===== config.mk =====
export PLATFORM = ihp-sg13g2
export DESIGN_NAME = serial_and_sequencer
export DESIGN_NICKNAME = d
export VERILOG_FILES = /design/src/rtl/and_seq_pkg.sv /design/src/rtl/two_input_and.sv /design/src/rtl/serial_and_sequencer.sv
export SDC_FILE = /design/constraint.sdc
export NUM_CORES = 1
export LEC_CHECK = 0
export ABC_AREA = 0
export BUFFER_PORTS_ARGS = -buffer_cell sg13g2_buf_2
export CAP_MARGIN = 15
export CORE_MARGIN = 17
export CORE_UTILIZATION = 55
export DETAILED_ROUTE_END_ITERATION = 12
export GPL_TIMING_DRIVEN = 0
export PLACE_DENSITY = 0.8
export SLEW_MARGIN = 20
export SYNTH_ARGS = -nofsm -noshare
export SYNTH_HDL_FRONTEND = slang
export SYNTH_SLANG_ARGS = --single-unit

===== constraint.sdc =====
create_clock -name clk -period 1.3 [get_ports clk]
set_clock_uncertainty 0.05 [all_clocks]
set_input_delay 0.26 -clock clk [delete_from_list [all_inputs] [get_ports clk]]
set_output_delay 0.26 -clock clk [all_outputs]
set_load 0.03 [all_outputs]

===== src/rtl/and_seq_pkg.sv =====
`default_nettype none
// ============================================================================
// Module   : and_seq_pkg
// Purpose  : Shared state encoding and width helper for the serial AND
//            sequencer.
// Revision : 1.0 - initial release
// ============================================================================
package and_seq_pkg;

   // Sequencer states; two bits cover the three states.
   typedef enum logic [1:0] {
      ST_IDLE = 2'd0,
      ST_RUN  = 2'd1,
      ST_DONE = 2'd2
   } state_t;

   // Width needed to hold any count from 0 to n inclusive.
   function automatic int lw_width(input int n);
      return $clog2(n + 1);
   endfunction

endpackage
`default_nettype wire


===== src/rtl/two_input_and.sv =====
`default_nettype none
// ============================================================================
// Module   : two_input_and
// Purpose  : Shared two-input AND unit used by the serial reduction step.
// Revision : 1.0 - initial release
// ============================================================================
module two_input_and (
   input  logic a,
   input  logic b,
   output logic y
);

   assign y = a & b;

endmodule
`default_nettype wire


===== src/rtl/serial_and_sequencer.sv =====
`default_nettype none
// ============================================================================
// Module   : serial_and_sequencer
// Purpose  : Reduces the low in_len bits of an operand with AND, one bit per
//            cycle through a single two-input AND unit, with optional early
//            exit on the first zero bit and a valid/ready result handshake.
// Revision : 1.0 - initial release
// ============================================================================
module serial_and_sequencer
   import and_seq_pkg::*;
#(
   parameter int  N          = 8,
   parameter int  EARLY_EXIT = 1,
   localparam int LW         = lw_width(N)
) (
   input  logic          clk,
   input  logic          rst_n,
   input  logic          in_valid,
   output logic          in_ready,
   input  logic [N-1:0]  in_data,
   input  logic [LW-1:0] in_len,
   output logic          out_valid,
   input  logic          out_ready,
   output logic          out_y,
   output logic [LW-1:0] out_steps,
   output logic          busy
);

   localparam logic [LW-1:0] c_len_max = LW'(N);
   localparam logic [LW-1:0] c_one     = LW'(1);
   localparam logic [N-1:0]  c_bit0    = {{(N-1){1'b0}}, 1'b1};

   state_t        state_q, state_d;
   logic [N-1:0]  data_q,  data_d;
   logic [LW-1:0] len_q,   len_d;
   logic [LW-1:0] idx_q,   idx_d;
   logic [LW-1:0] steps_q, steps_d;
   logic          acc_q,   acc_d;

   logic [LW-1:0] w_len_clamped;
   logic [LW-1:0] w_idx_inc;
   logic [N-1:0]  w_sel;
   logic          w_bit;
   logic          w_and_y;
   logic          w_last;

   // Lengths beyond the operand width reduce the whole operand.
   assign w_len_clamped = (in_len > c_len_max) ? c_len_max : in_len;

   // Current operand bit picked with a one-hot mask so idx never indexes
   // past the operand.
   assign w_sel     = c_bit0 << idx_q;
   assign w_bit     = |(data_q & w_sel);
   assign w_idx_inc = idx_q + c_one;
   assign w_last    = (w_idx_inc == len_q);

   two_input_and u_and (
      .a (acc_q),
      .b (w_bit),
      .y (w_and_y)
   );

   // Next-state and datapath update for accept, reduce and result hand-off.
   always_comb begin
      state_d = state_q;
      data_d  = data_q;
      len_d   = len_q;
      idx_d   = idx_q;
      steps_d = steps_q;
      acc_d   = acc_q;
      case (state_q)
         ST_IDLE: begin
            if (in_valid) begin
               data_d  = in_data;
               len_d   = w_len_clamped;
               acc_d   = 1'b1;
               idx_d   = '0;
               steps_d = '0;
               state_d = (w_len_clamped == '0) ? ST_DONE : ST_RUN;
            end
         end
         ST_RUN: begin
            acc_d   = w_and_y;
            idx_d   = w_idx_inc;
            steps_d = steps_q + c_one;
            if (w_last || ((EARLY_EXIT != 0) && !w_and_y)) begin
               state_d = ST_DONE;
            end
         end
         ST_DONE: begin
            if (out_ready) begin
               state_d = ST_IDLE;
            end
         end
         default: begin
            state_d = ST_IDLE;
         end
      endcase
   end

   // State and datapath registers; reset discards any operation in flight.
   always_ff @(posedge clk or negedge rst_n) begin
      if (!rst_n) begin
         state_q <= ST_IDLE;
         data_q  <= '0;
         len_q   <= '0;
         idx_q   <= '0;
         steps_q <= '0;
         acc_q   <= 1'b1;
      end else begin
         state_q <= state_d;
         data_q  <= data_d;
         len_q   <= len_d;
         idx_q   <= idx_d;
         steps_q <= steps_d;
         acc_q   <= acc_d;
      end
   end

   // in_ready is gated by rst_n so it reads low while reset is held.
   assign in_ready  = (state_q == ST_IDLE) && rst_n;
   assign out_valid = (state_q == ST_DONE);
   assign busy      = (state_q != ST_IDLE);
   assign out_y     = (state_q == ST_DONE) && acc_q;
   assign out_steps = steps_q;

endmodule
`default_nettype wire


===== ihp-sg13g2_excerpts/config.mk =====
# From ihp-sg13g2/config.mk (excerpt)
# A value set with ?= is a default, which the design's own settings replace.
export DONT_USE_CELLS += \
sg13g2_lgcp_1 \
sg13g2_sighold \
sg13g2_slgcp_1 \
sg13g2_dfrbp_2
export CORE_MARGIN ?= 17.5
export PLACE_DENSITY ?= 0.65
export MIN_ROUTING_LAYER    ?= Metal2
export MAX_ROUTING_LAYER    ?= Metal5

===== ihp-sg13g2_excerpts/tech.lef =====
# From ihp-sg13g2/lef/sg13g2_tech.lef (excerpt)
LAYER Metal2
  TYPE ROUTING ;
  DIRECTION VERTICAL ;
  PITCH 0.48 ;
  WIDTH 0.20 ;
END Metal2
LAYER Metal3
  TYPE ROUTING ;
  DIRECTION HORIZONTAL ;
  PITCH 0.42 ;
  WIDTH 0.20 ;
END Metal3
LAYER Metal4
  TYPE ROUTING ;
  DIRECTION VERTICAL ;
  PITCH 0.48 ;
  WIDTH 0.20 ;
END Metal4
LAYER Metal5
  TYPE ROUTING ;
  DIRECTION HORIZONTAL ;
  PITCH 0.42 ;
  WIDTH 0.20 ;
END Metal5
# From ihp-sg13g2/lef/sg13g2_stdcell.lef (excerpt)
SITE CoreSite
  CLASS CORE ;
  SIZE 0.48 BY 3.78 ;
END CoreSite

===== ihp-sg13g2_excerpts/setRC.tcl =====
# From ihp-sg13g2/setRC.tcl (excerpt)
# kohm/um and pF/um, for estimates until the routed wires are extracted.
set_layer_rc -layer Metal2 -resistance 2.53519E-03 -capacitance 1.69121E-04
set_layer_rc -layer Metal3 -resistance 1.54329E-03 -capacitance 1.82832E-04
set_layer_rc -layer Metal4 -resistance 6.31424E-04 -capacitance 1.66454E-04
set_layer_rc -layer Metal5 -resistance 6.84051E-04 -capacitance 8.57431E-05
set_wire_rc -signal -resistance 2.07259E-03 -capacitance 1.73072E-04
set_wire_rc -clock -resistance 2.48603E-03 -capacitance 1.44812E-04

===== ihp-sg13g2_excerpts/cells.lib =====
/* Excerpt of the cell library that the flow read, with its values unchanged. Cells: for some kinds
   of gate, the type with the most total area after synthesis. Some cells of the worst setup path
   after synthesis are included. Delay tables are given for some arcs of that path, cut to the rows
   and columns near its slews and loads. Where several tables fit an arc's edges, the slowest sets
   its delay; tables that set no delay on this path are left out. The other tables are samples, cut
   to their first index points. Everything else is left out. */
/* ihp-sg13g2/lib/sg13g2_stdcell_typ_1p20V_25C.lib */
library (sg13g2_stdcell_typ_1p20V_25C) {
  delay_model : table_lookup;
  capacitive_load_unit (1,pf);
  leakage_power_unit : "1pW";
  time_unit : "1ns";
  voltage_unit : "1V";
  nom_temperature : 25;
  nom_voltage : 1.2;
  operating_conditions (sg13g2_stdcell_typ_1p20V_25C) {
    process : 1;
    temperature : 25;
    voltage : 1.2;
  }
  lu_table_template (TIMING_DELAY_7x7ds1) {
    variable_1 : input_net_transition;
    variable_2 : total_output_net_capacitance;
  }
  power_lut_template (passive_POWER_7x1ds1) {
    variable_1 : input_transition_time;
  }
  cell (sg13g2_and2_1) {
    area : 9.072;
    pin (X) {
      direction : "output";
      function : "(A*B)";
      timing () {
        related_pin : "A";
        timing_sense : positive_unate;
        timing_type : combinational;
        cell_fall (TIMING_DELAY_7x7ds1) {
          index_1 ("0.0186, 0.0966");
          index_2 ("0.001, 0.0234, 0.039");
          values ( \
            "0.0563805, 0.112298, 0.147222", \
            "0.0899375, 0.147249, 0.182314" \
          );
        }
      }
    }
    pin (A) {
      direction : "input";
      capacitance : 0.00254256;
    }
    pin (B) {
      direction : "input";
      capacitance : 0.00253612;
    }
  }
  cell (sg13g2_buf_16) {
    area : 45.36;
    pin (X) {
      direction : "output";
      function : "A";
      timing () {
        related_pin : "A";
        timing_sense : positive_unate;
        timing_type : combinational;
        cell_fall (TIMING_DELAY_7x7ds1) {
          index_1 ("0.0186, 0.0966");
          index_2 ("0.001, 0.3744");
          values ( \
            "0.0631229, 0.12956", \
            "0.100157, 0.167888" \
          );
        }
      }
    }
    pin (A) {
      direction : "input";
      capacitance : 0.0170499;
    }
  }
  cell (sg13g2_dfrbpq_1) {
    area : 48.9888;
    cell_leakage_power : 510.516;
    pin (Q) {
      direction : "output";
      function : "IQ";
      timing () {
        related_pin : "CLK";
        timing_sense : non_unate;
        timing_type : rising_edge;
        cell_fall (TIMING_DELAY_7x7ds1) {
          index_1 ("0.0186, 0.0966");
          index_2 ("0.001, 0.0234");
          values ( \
            "0.154285, 0.209118", \
            "0.191894, 0.246853" \
          );
        }
      }
    }
    pin (CLK) {
      direction : "input";
      capacitance : 0.00276968;
      internal_power () {
        rise_power (passive_POWER_7x1ds1) {
          index_1 ("0.0186, 0.0966, 0.174");
          values ( \
            "0.0110468, 0.0106605, 0.0106869" \
          );
        }
      }
    }
    pin (D) {
      direction : "input";
      capacitance : 0.00141962;
    }
    pin (RESET_B) {
      direction : "input";
      capacitance : 0.00508666;
    }
    ff (IQ,IQN) {
      clear : "RESET_B'";
      clocked_on : "CLK";
      next_state : "D";
    }
  }
  cell (sg13g2_mux2_1) {
    area : 18.144;
    cell_leakage_power : 246.339;
    pin (X) {
      direction : "output";
      function : "(!S*A0)+(S*A1)";
    }
    pin (A0) {
      direction : "input";
      capacitance : 0.00278055;
    }
    pin (A1) {
      direction : "input";
      capacitance : 0.00288461;
    }
    pin (S) {
      direction : "input";
      capacitance : 0.00505031;
    }
  }
  cell (sg13g2_nand2b_2) {
    area : 14.5152;
    pin (Y) {
      direction : "output";
      function : "!(!A_N*B)";
      timing () {
        related_pin : "A_N";
        timing_sense : positive_unate;
        timing_type : combinational;
        cell_fall (TIMING_DELAY_7x7ds1) {
          index_1 ("0.0186, 0.0966, 0.174");
          index_2 ("0.001, 0.0468, 0.078");
          values ( \
            "0.0842136, 0.188233, 0.254974", \
            "0.122387, 0.226631, 0.293458", \
            "0.148539, 0.254066, 0.320917" \
          );
        }
      }
    }
    pin (A_N) {
      direction : "input";
      capacitance : 0.00219968;
    }
    pin (B) {
      direction : "input";
      capacitance : 0.00561566;
    }
  }
  cell (sg13g2_nor4_2) {
    area : 21.7728;
    pin (Y) {
      direction : "output";
      function : "!(A+B+C+D)";
      timing () {
        related_pin : "B";
        timing_sense : negative_unate;
        timing_type : combinational;
        cell_rise (TIMING_DELAY_7x7ds1) {
          index_1 ("0.0186, 0.0966, 0.174");
          index_2 ("0.001, 0.0468");
          values ( \
            "0.106402, 0.381209", \
            "0.131772, 0.407908", \
            "0.148284, 0.429142" \
          );
        }
      }
    }
    pin (A) {
      direction : "input";
      capacitance : 0.00575888;
    }
    pin (B) {
      direction : "input";
      capacitance : 0.00571716;
    }
    pin (C) {
      direction : "input";
      capacitance : 0.00567206;
    }
    pin (D) {
      direction : "input";
      capacitance : 0.00553397;
    }
  }
  cell (sg13g2_o21ai_1) {
    area : 9.072;
    cell_leakage_power : 126.64;
    pin (Y) {
      direction : "output";
      function : "!((A1+A2)*B1)";
      timing () {
        related_pin : "B1";
        timing_sense : negative_unate;
        timing_type : combinational;
        when : "(!A1 * A2)";
        cell_fall (TIMING_DELAY_7x7ds1) {
          index_1 ("0.0966, 0.174");
          index_2 ("0.001, 0.0234");
          values ( \
            "0.0513187, 0.164905", \
            "0.0623565, 0.198658" \
          );
        }
      }
    }
    pin (A1) {
      direction : "input";
      capacitance : 0.00337155;
    }
    pin (A2) {
      direction : "input";
      capacitance : 0.0033406;
    }
    pin (B1) {
      direction : "input";
      capacitance : 0.00320963;
    }
  }
}

* Cells and area after synthesis, for the excerpt's cell types
** Cells by type
- dfrbpq_1 :: number 23, total area 1126.7 µm²
- mux2_1 :: number 12, total area 217.7 µm²
- o21ai_1 :: number 10, total area 90.7 µm²
- buf_16 :: number 1, total area 45.4 µm²
- and2_1 :: number 3, total area 27.2 µm²
- nor4_2 :: number 1, total area 21.8 µm²
- nand2b_2 :: number 1, total area 14.5 µm²
- types not in the excerpt (23) :: number 69, total area 694.6 µm²
- all cells :: number 120, total area 2238.7 µm²

* Slew, load and delay along the worst setup path after synthesis
No wires, ideal clock.
** Launch
- Path type :: reg-to-reg
- Clock arrival at the launching flip-flop :: 0.0000 ns
** Arc by arc
- dfrbpq_1 :: timing arc CLK to Q, edges rise to fall, input slew 0.0000 ns, fanout 1, output load 0.0168 pF, arc delay 0.1839 ns, arrival at the output 0.1839 ns
- buf_16 :: timing arc A to X, edges fall to fall, input slew 0.0597 ns, fanout 9, output load 0.0287 pF, arc delay 0.0876 ns, arrival at the output 0.2715 ns
- nand2b_2 :: timing arc A_N to Y, edges fall to fall, input slew 0.0227 ns, fanout 4, output load 0.0119 pF, arc delay 0.1110 ns, arrival at the output 0.3825 ns
- or3_1 :: timing arc C to X, edges fall to fall, input slew 0.0555 ns, fanout 1, output load 0.0057 pF, arc delay 0.1421 ns, arrival at the output 0.5245 ns
- nor4_2 :: timing arc B to Y, edges fall to rise, input slew 0.0427 ns, fanout 2, output load 0.0068 pF, arc delay 0.1492 ns, arrival at the output 0.6738 ns
- o21ai_1 :: timing arc B1 to Y, edges rise to fall, input slew 0.1213 ns, fanout 2, output load 0.0057 pF, arc delay 0.0800 ns, arrival at the output 0.7538 ns
- and2_1 :: timing arc A to X, edges fall to fall, input slew 0.0622 ns, fanout 1, output load 0.0014 pF, arc delay 0.0762 ns, arrival at the output 0.8300 ns
** At the end point
- Arrival time :: 0.8300 ns
- Required time :: 1.1332 ns
- Path slack :: 0.3032 ns

==> impl_metrics.ini <==
[placement]
routabilityCongestion = 0.4886
dp_hpwl_mm = 3.096
io_buffer_count = 23
post-place-ws_ps = -67.20
place.detailed.instances = 154

[sta]
setup-violations-final = 0
timing.slew.headroom = 0.9004
fraction_of_the_cycle_the_final_worst_path_needs = 0.9241
setup_repair_after_global_routing_missed_its_margin = no
timing.fmax_ghz = 0.8324
layout_min_cycle_time_ps = 1201
fanout_violations = 0
hold_violations = 0
fin_ws_ps = 98.63
slew_viol_final = 0
worst_slew_pin_slew_ps = 249.9

[setup_path]
crit_path_max_incr_delay_ps = 210
worst_r2r_path_depth = 7
worst-path-max-fanout = 8
critical_path_data_required_time_ps = 990
startpoint_type = flop
worst-setup-path-type = reg -> out
timing.critical_path.mode_cell = sg13g2_buf_4
crit_path_end_kind = output pin
cp.arrival_ps = 890
path_cells = buf_16, buf_4, nor2_2, and2_1, buf_4
timing.critical_path.slowest_stage_cell = sg13g2_dfrbpq_2

[logic_synthesis]
postSynthRegisterBits = 23
seq_total_area_yosys = 0.5033
synth_top_cells_by_area = sg13g2_dfrbpq_1 (50%), sg13g2_mux2_1 (9.7%), sg13g2_o21ai_1 (4.1%)
synthesis.area_per_instance_sq_um = 18.66
netlist_instances = 120
netlist_area_sq_um = 2239
synth_area_leader_cell = sg13g2_dfrbpq_1
synth.net_count = 136
synthMuxAreaShare = 0.1143
synth.yosys.warnings = 1
yosys.area_share.simple = 0.1702
synth_largest_type_area_fraction = 0.5033
post_synthesis_xor_xnor_area_fraction = 0.02594
yosys.cell_types.count = 30
synth_comb_area_leader = simple AND/OR/NAND/NOR gates
synth-compound-area-share = 0.1085

[floorplanning]
io-pin-count = 24
die_x_um = 97.81
fp.dieArea_sq_um = 9566
core_region_area_sq_um = 3832
n_tap_cell = 0
std_cell_rows = 16
die_height_um = 97.81
start_util = 0.5843

[pwr]
powerDensity_nw_per_um2 = 1036
leakage_uw = 0.08927
ir_drop_uv = 12490

[cells_and_area]
layout.nets = 183
seqCellArea_sq_um = 1129
fillerInstances = 185
area_delta_synth_final_pct = 18.48
antennaDiodeCount = 0
layout_common_cells = sg13g2_buf_2 (31), sg13g2_dfrbpq_1 (22), sg13g2_buf_1 (14)
final_common_cell = sg13g2_buf_2
multi_input_area_sq_um = 938.0
finalNonFillerCells = 166
fraction_of_layout_instances_using_a_drive_strength_above_1 = 0.2771

[global_route]
globalRoute.totalOverflow = 0
first_pass_grt_wire_length_mm = 6.537
track_usage = 0.06471
grt_antenna_before_repair = 0
first_global_vias = 1035
pin_count_of_the_biggest_net_entering_global_routing = 9

[detailed_routing]
drt_wirelength_mm = 3.992
number_of_iterations_in_the_first_detailed_routing_pass = 4
final_antenna_net_count = 0
drt_iter0_drc = 65
metal4WireLength_um = 73
wl_per_cell_um = 24.05
viasPerCell = 5.873
route.detailed.drc = 0
route.vias.total = 975
detailroute.wirelength.metal3_mm = 1.563
drt-metal2-wl_mm = 2.355

[job]
max_cap_violations = 0

[worst_hold_path]
hold_class = in -> reg
hold_path_depth = 3

[clocking]
clock_insertion_delay_at_the_later_pin_of_the_skew_report_ps = 200
htree_levels = 2
cts_buffer_depth = 2
clk_pin_slew_ps = 70
clock-root-buffer = sg13g2_buf_2
cts-buffers-inserted = 5
cts_hold_repair.buffers = 0
tritoncts_clock_tree = done
numClockSinks = 23

[status]
outcome = complete, no violations
-- critical path, delay by kind of cell (launching register included) --
family / cells / cell delay, ps
simple gates: 2 / 210
buf+inv: 3 / 280
flops: 1 / 210
-- power by group --
part           total (uW)  internal [uW]  switching [uW]
sequential           1500           1360             135
combinational        1030            541             489
clock                 221           79.2             142
-- cells in the mapped netlist (all sizes together) --
cell type / n
xnor2: 2
nand2b: 4
or2: 1
dfrbpq: 23
and2: 3
a22oi: 8
or3: 1
xor2: 2
buf: 7
a21o: 4
and4: 1
nand2: 10
nor4: 2
nor3: 7
mux4: 1
a221oi: 1
inv: 10
nor2b: 2
o21ai: 10
mux2: 12
nand3: 3
nor2: 6
-- cell type report --
| class | instances | area share |
|---|---|---|
| plain buffers | 7 | 0.04514 |
| multi-input cells | 80 | 0.3536 |
| flip-flops and latches | 23 | 0.4254 |
| clock buffers | 5 | 0.01710 |
| inverters | 10 | 0.02120 |
| clock inverters | 1 | 0.002052 |
| repair buffers | 40 | 0.1354 |
-- layer usage --
metal / up-vias / share of wire / track usage
Metal1: 528 / - / -
Metal2: 435 / 0.59 / 0.1775
Metal3: 12 / 0.39 / 0.09250
Metal4: 0 / 0.018 / 0
Metal5: - / 0 / 0
-- timing repair --
action | in CTS | in global routing
setup buffers | 0 | 6
pin swaps | 0 | 3
setup endpoints to repair | 11 | 12
gates resized for setup | 3 | 8
-- sequential cells by signal (all words and copies together) (netlist names) --
register,cells
data_q,8
idx_q,4
len_q,4
out_steps,4
state_q,2
acc_q,1
-- worst paths after layout --
path | from | slack [ps] | endpoint
worst max-delay path | state_q[1]$_DFFE_PN0P_ | 100 | in_ready
worst min-delay path | in_len[2] | 190 | len_q[2]$_DFFE_PN0P_
worst max register to register | idx_q[1]$_DFFE_PN0P_ | 100 | state_q[1]$_DFFE_PN0P_
worst min register to register | acc_q$_DFFE_PN1P_ | 260 | acc_q$_DFFE_PN1P_
max in group asynchronous | rst_n | 580 | idx_q[0]$_DFFE_PN0P_
min in group asynchronous | rst_n | 330 | out_steps[3]$_DFFE_PN0P_
-- stage by stage --
stage          hold slack [ps]  power (uW)    util  cell area (sq um)  TNS [ps]
2_1_floorplan            219.9        2212       -               2239         0
3_3_place_gp             232.8        2405  0.6387               2448         0
3_5_place_dp             243.6        2487  0.6596               2527    -291.0
4_1_cts                  180.7        2707  0.6742               2584         0
5_1_grt                  163.2        2919  0.6922               2653         0
6_report                 187.0        2747  0.6922               2653         0
-- kinds of logic (layout without fill, tap and decap cells) --
group                  after synthesis  in the layout
flip-flops                          23             23
AND/OR/NAND/NOR                     40             40
buffers and inverters               17             63
XOR/XNOR                             4              4
AO/OA/AOI/OAI                       23             23
multiplexers                        13             13
(Power assumes the default switching activity.)
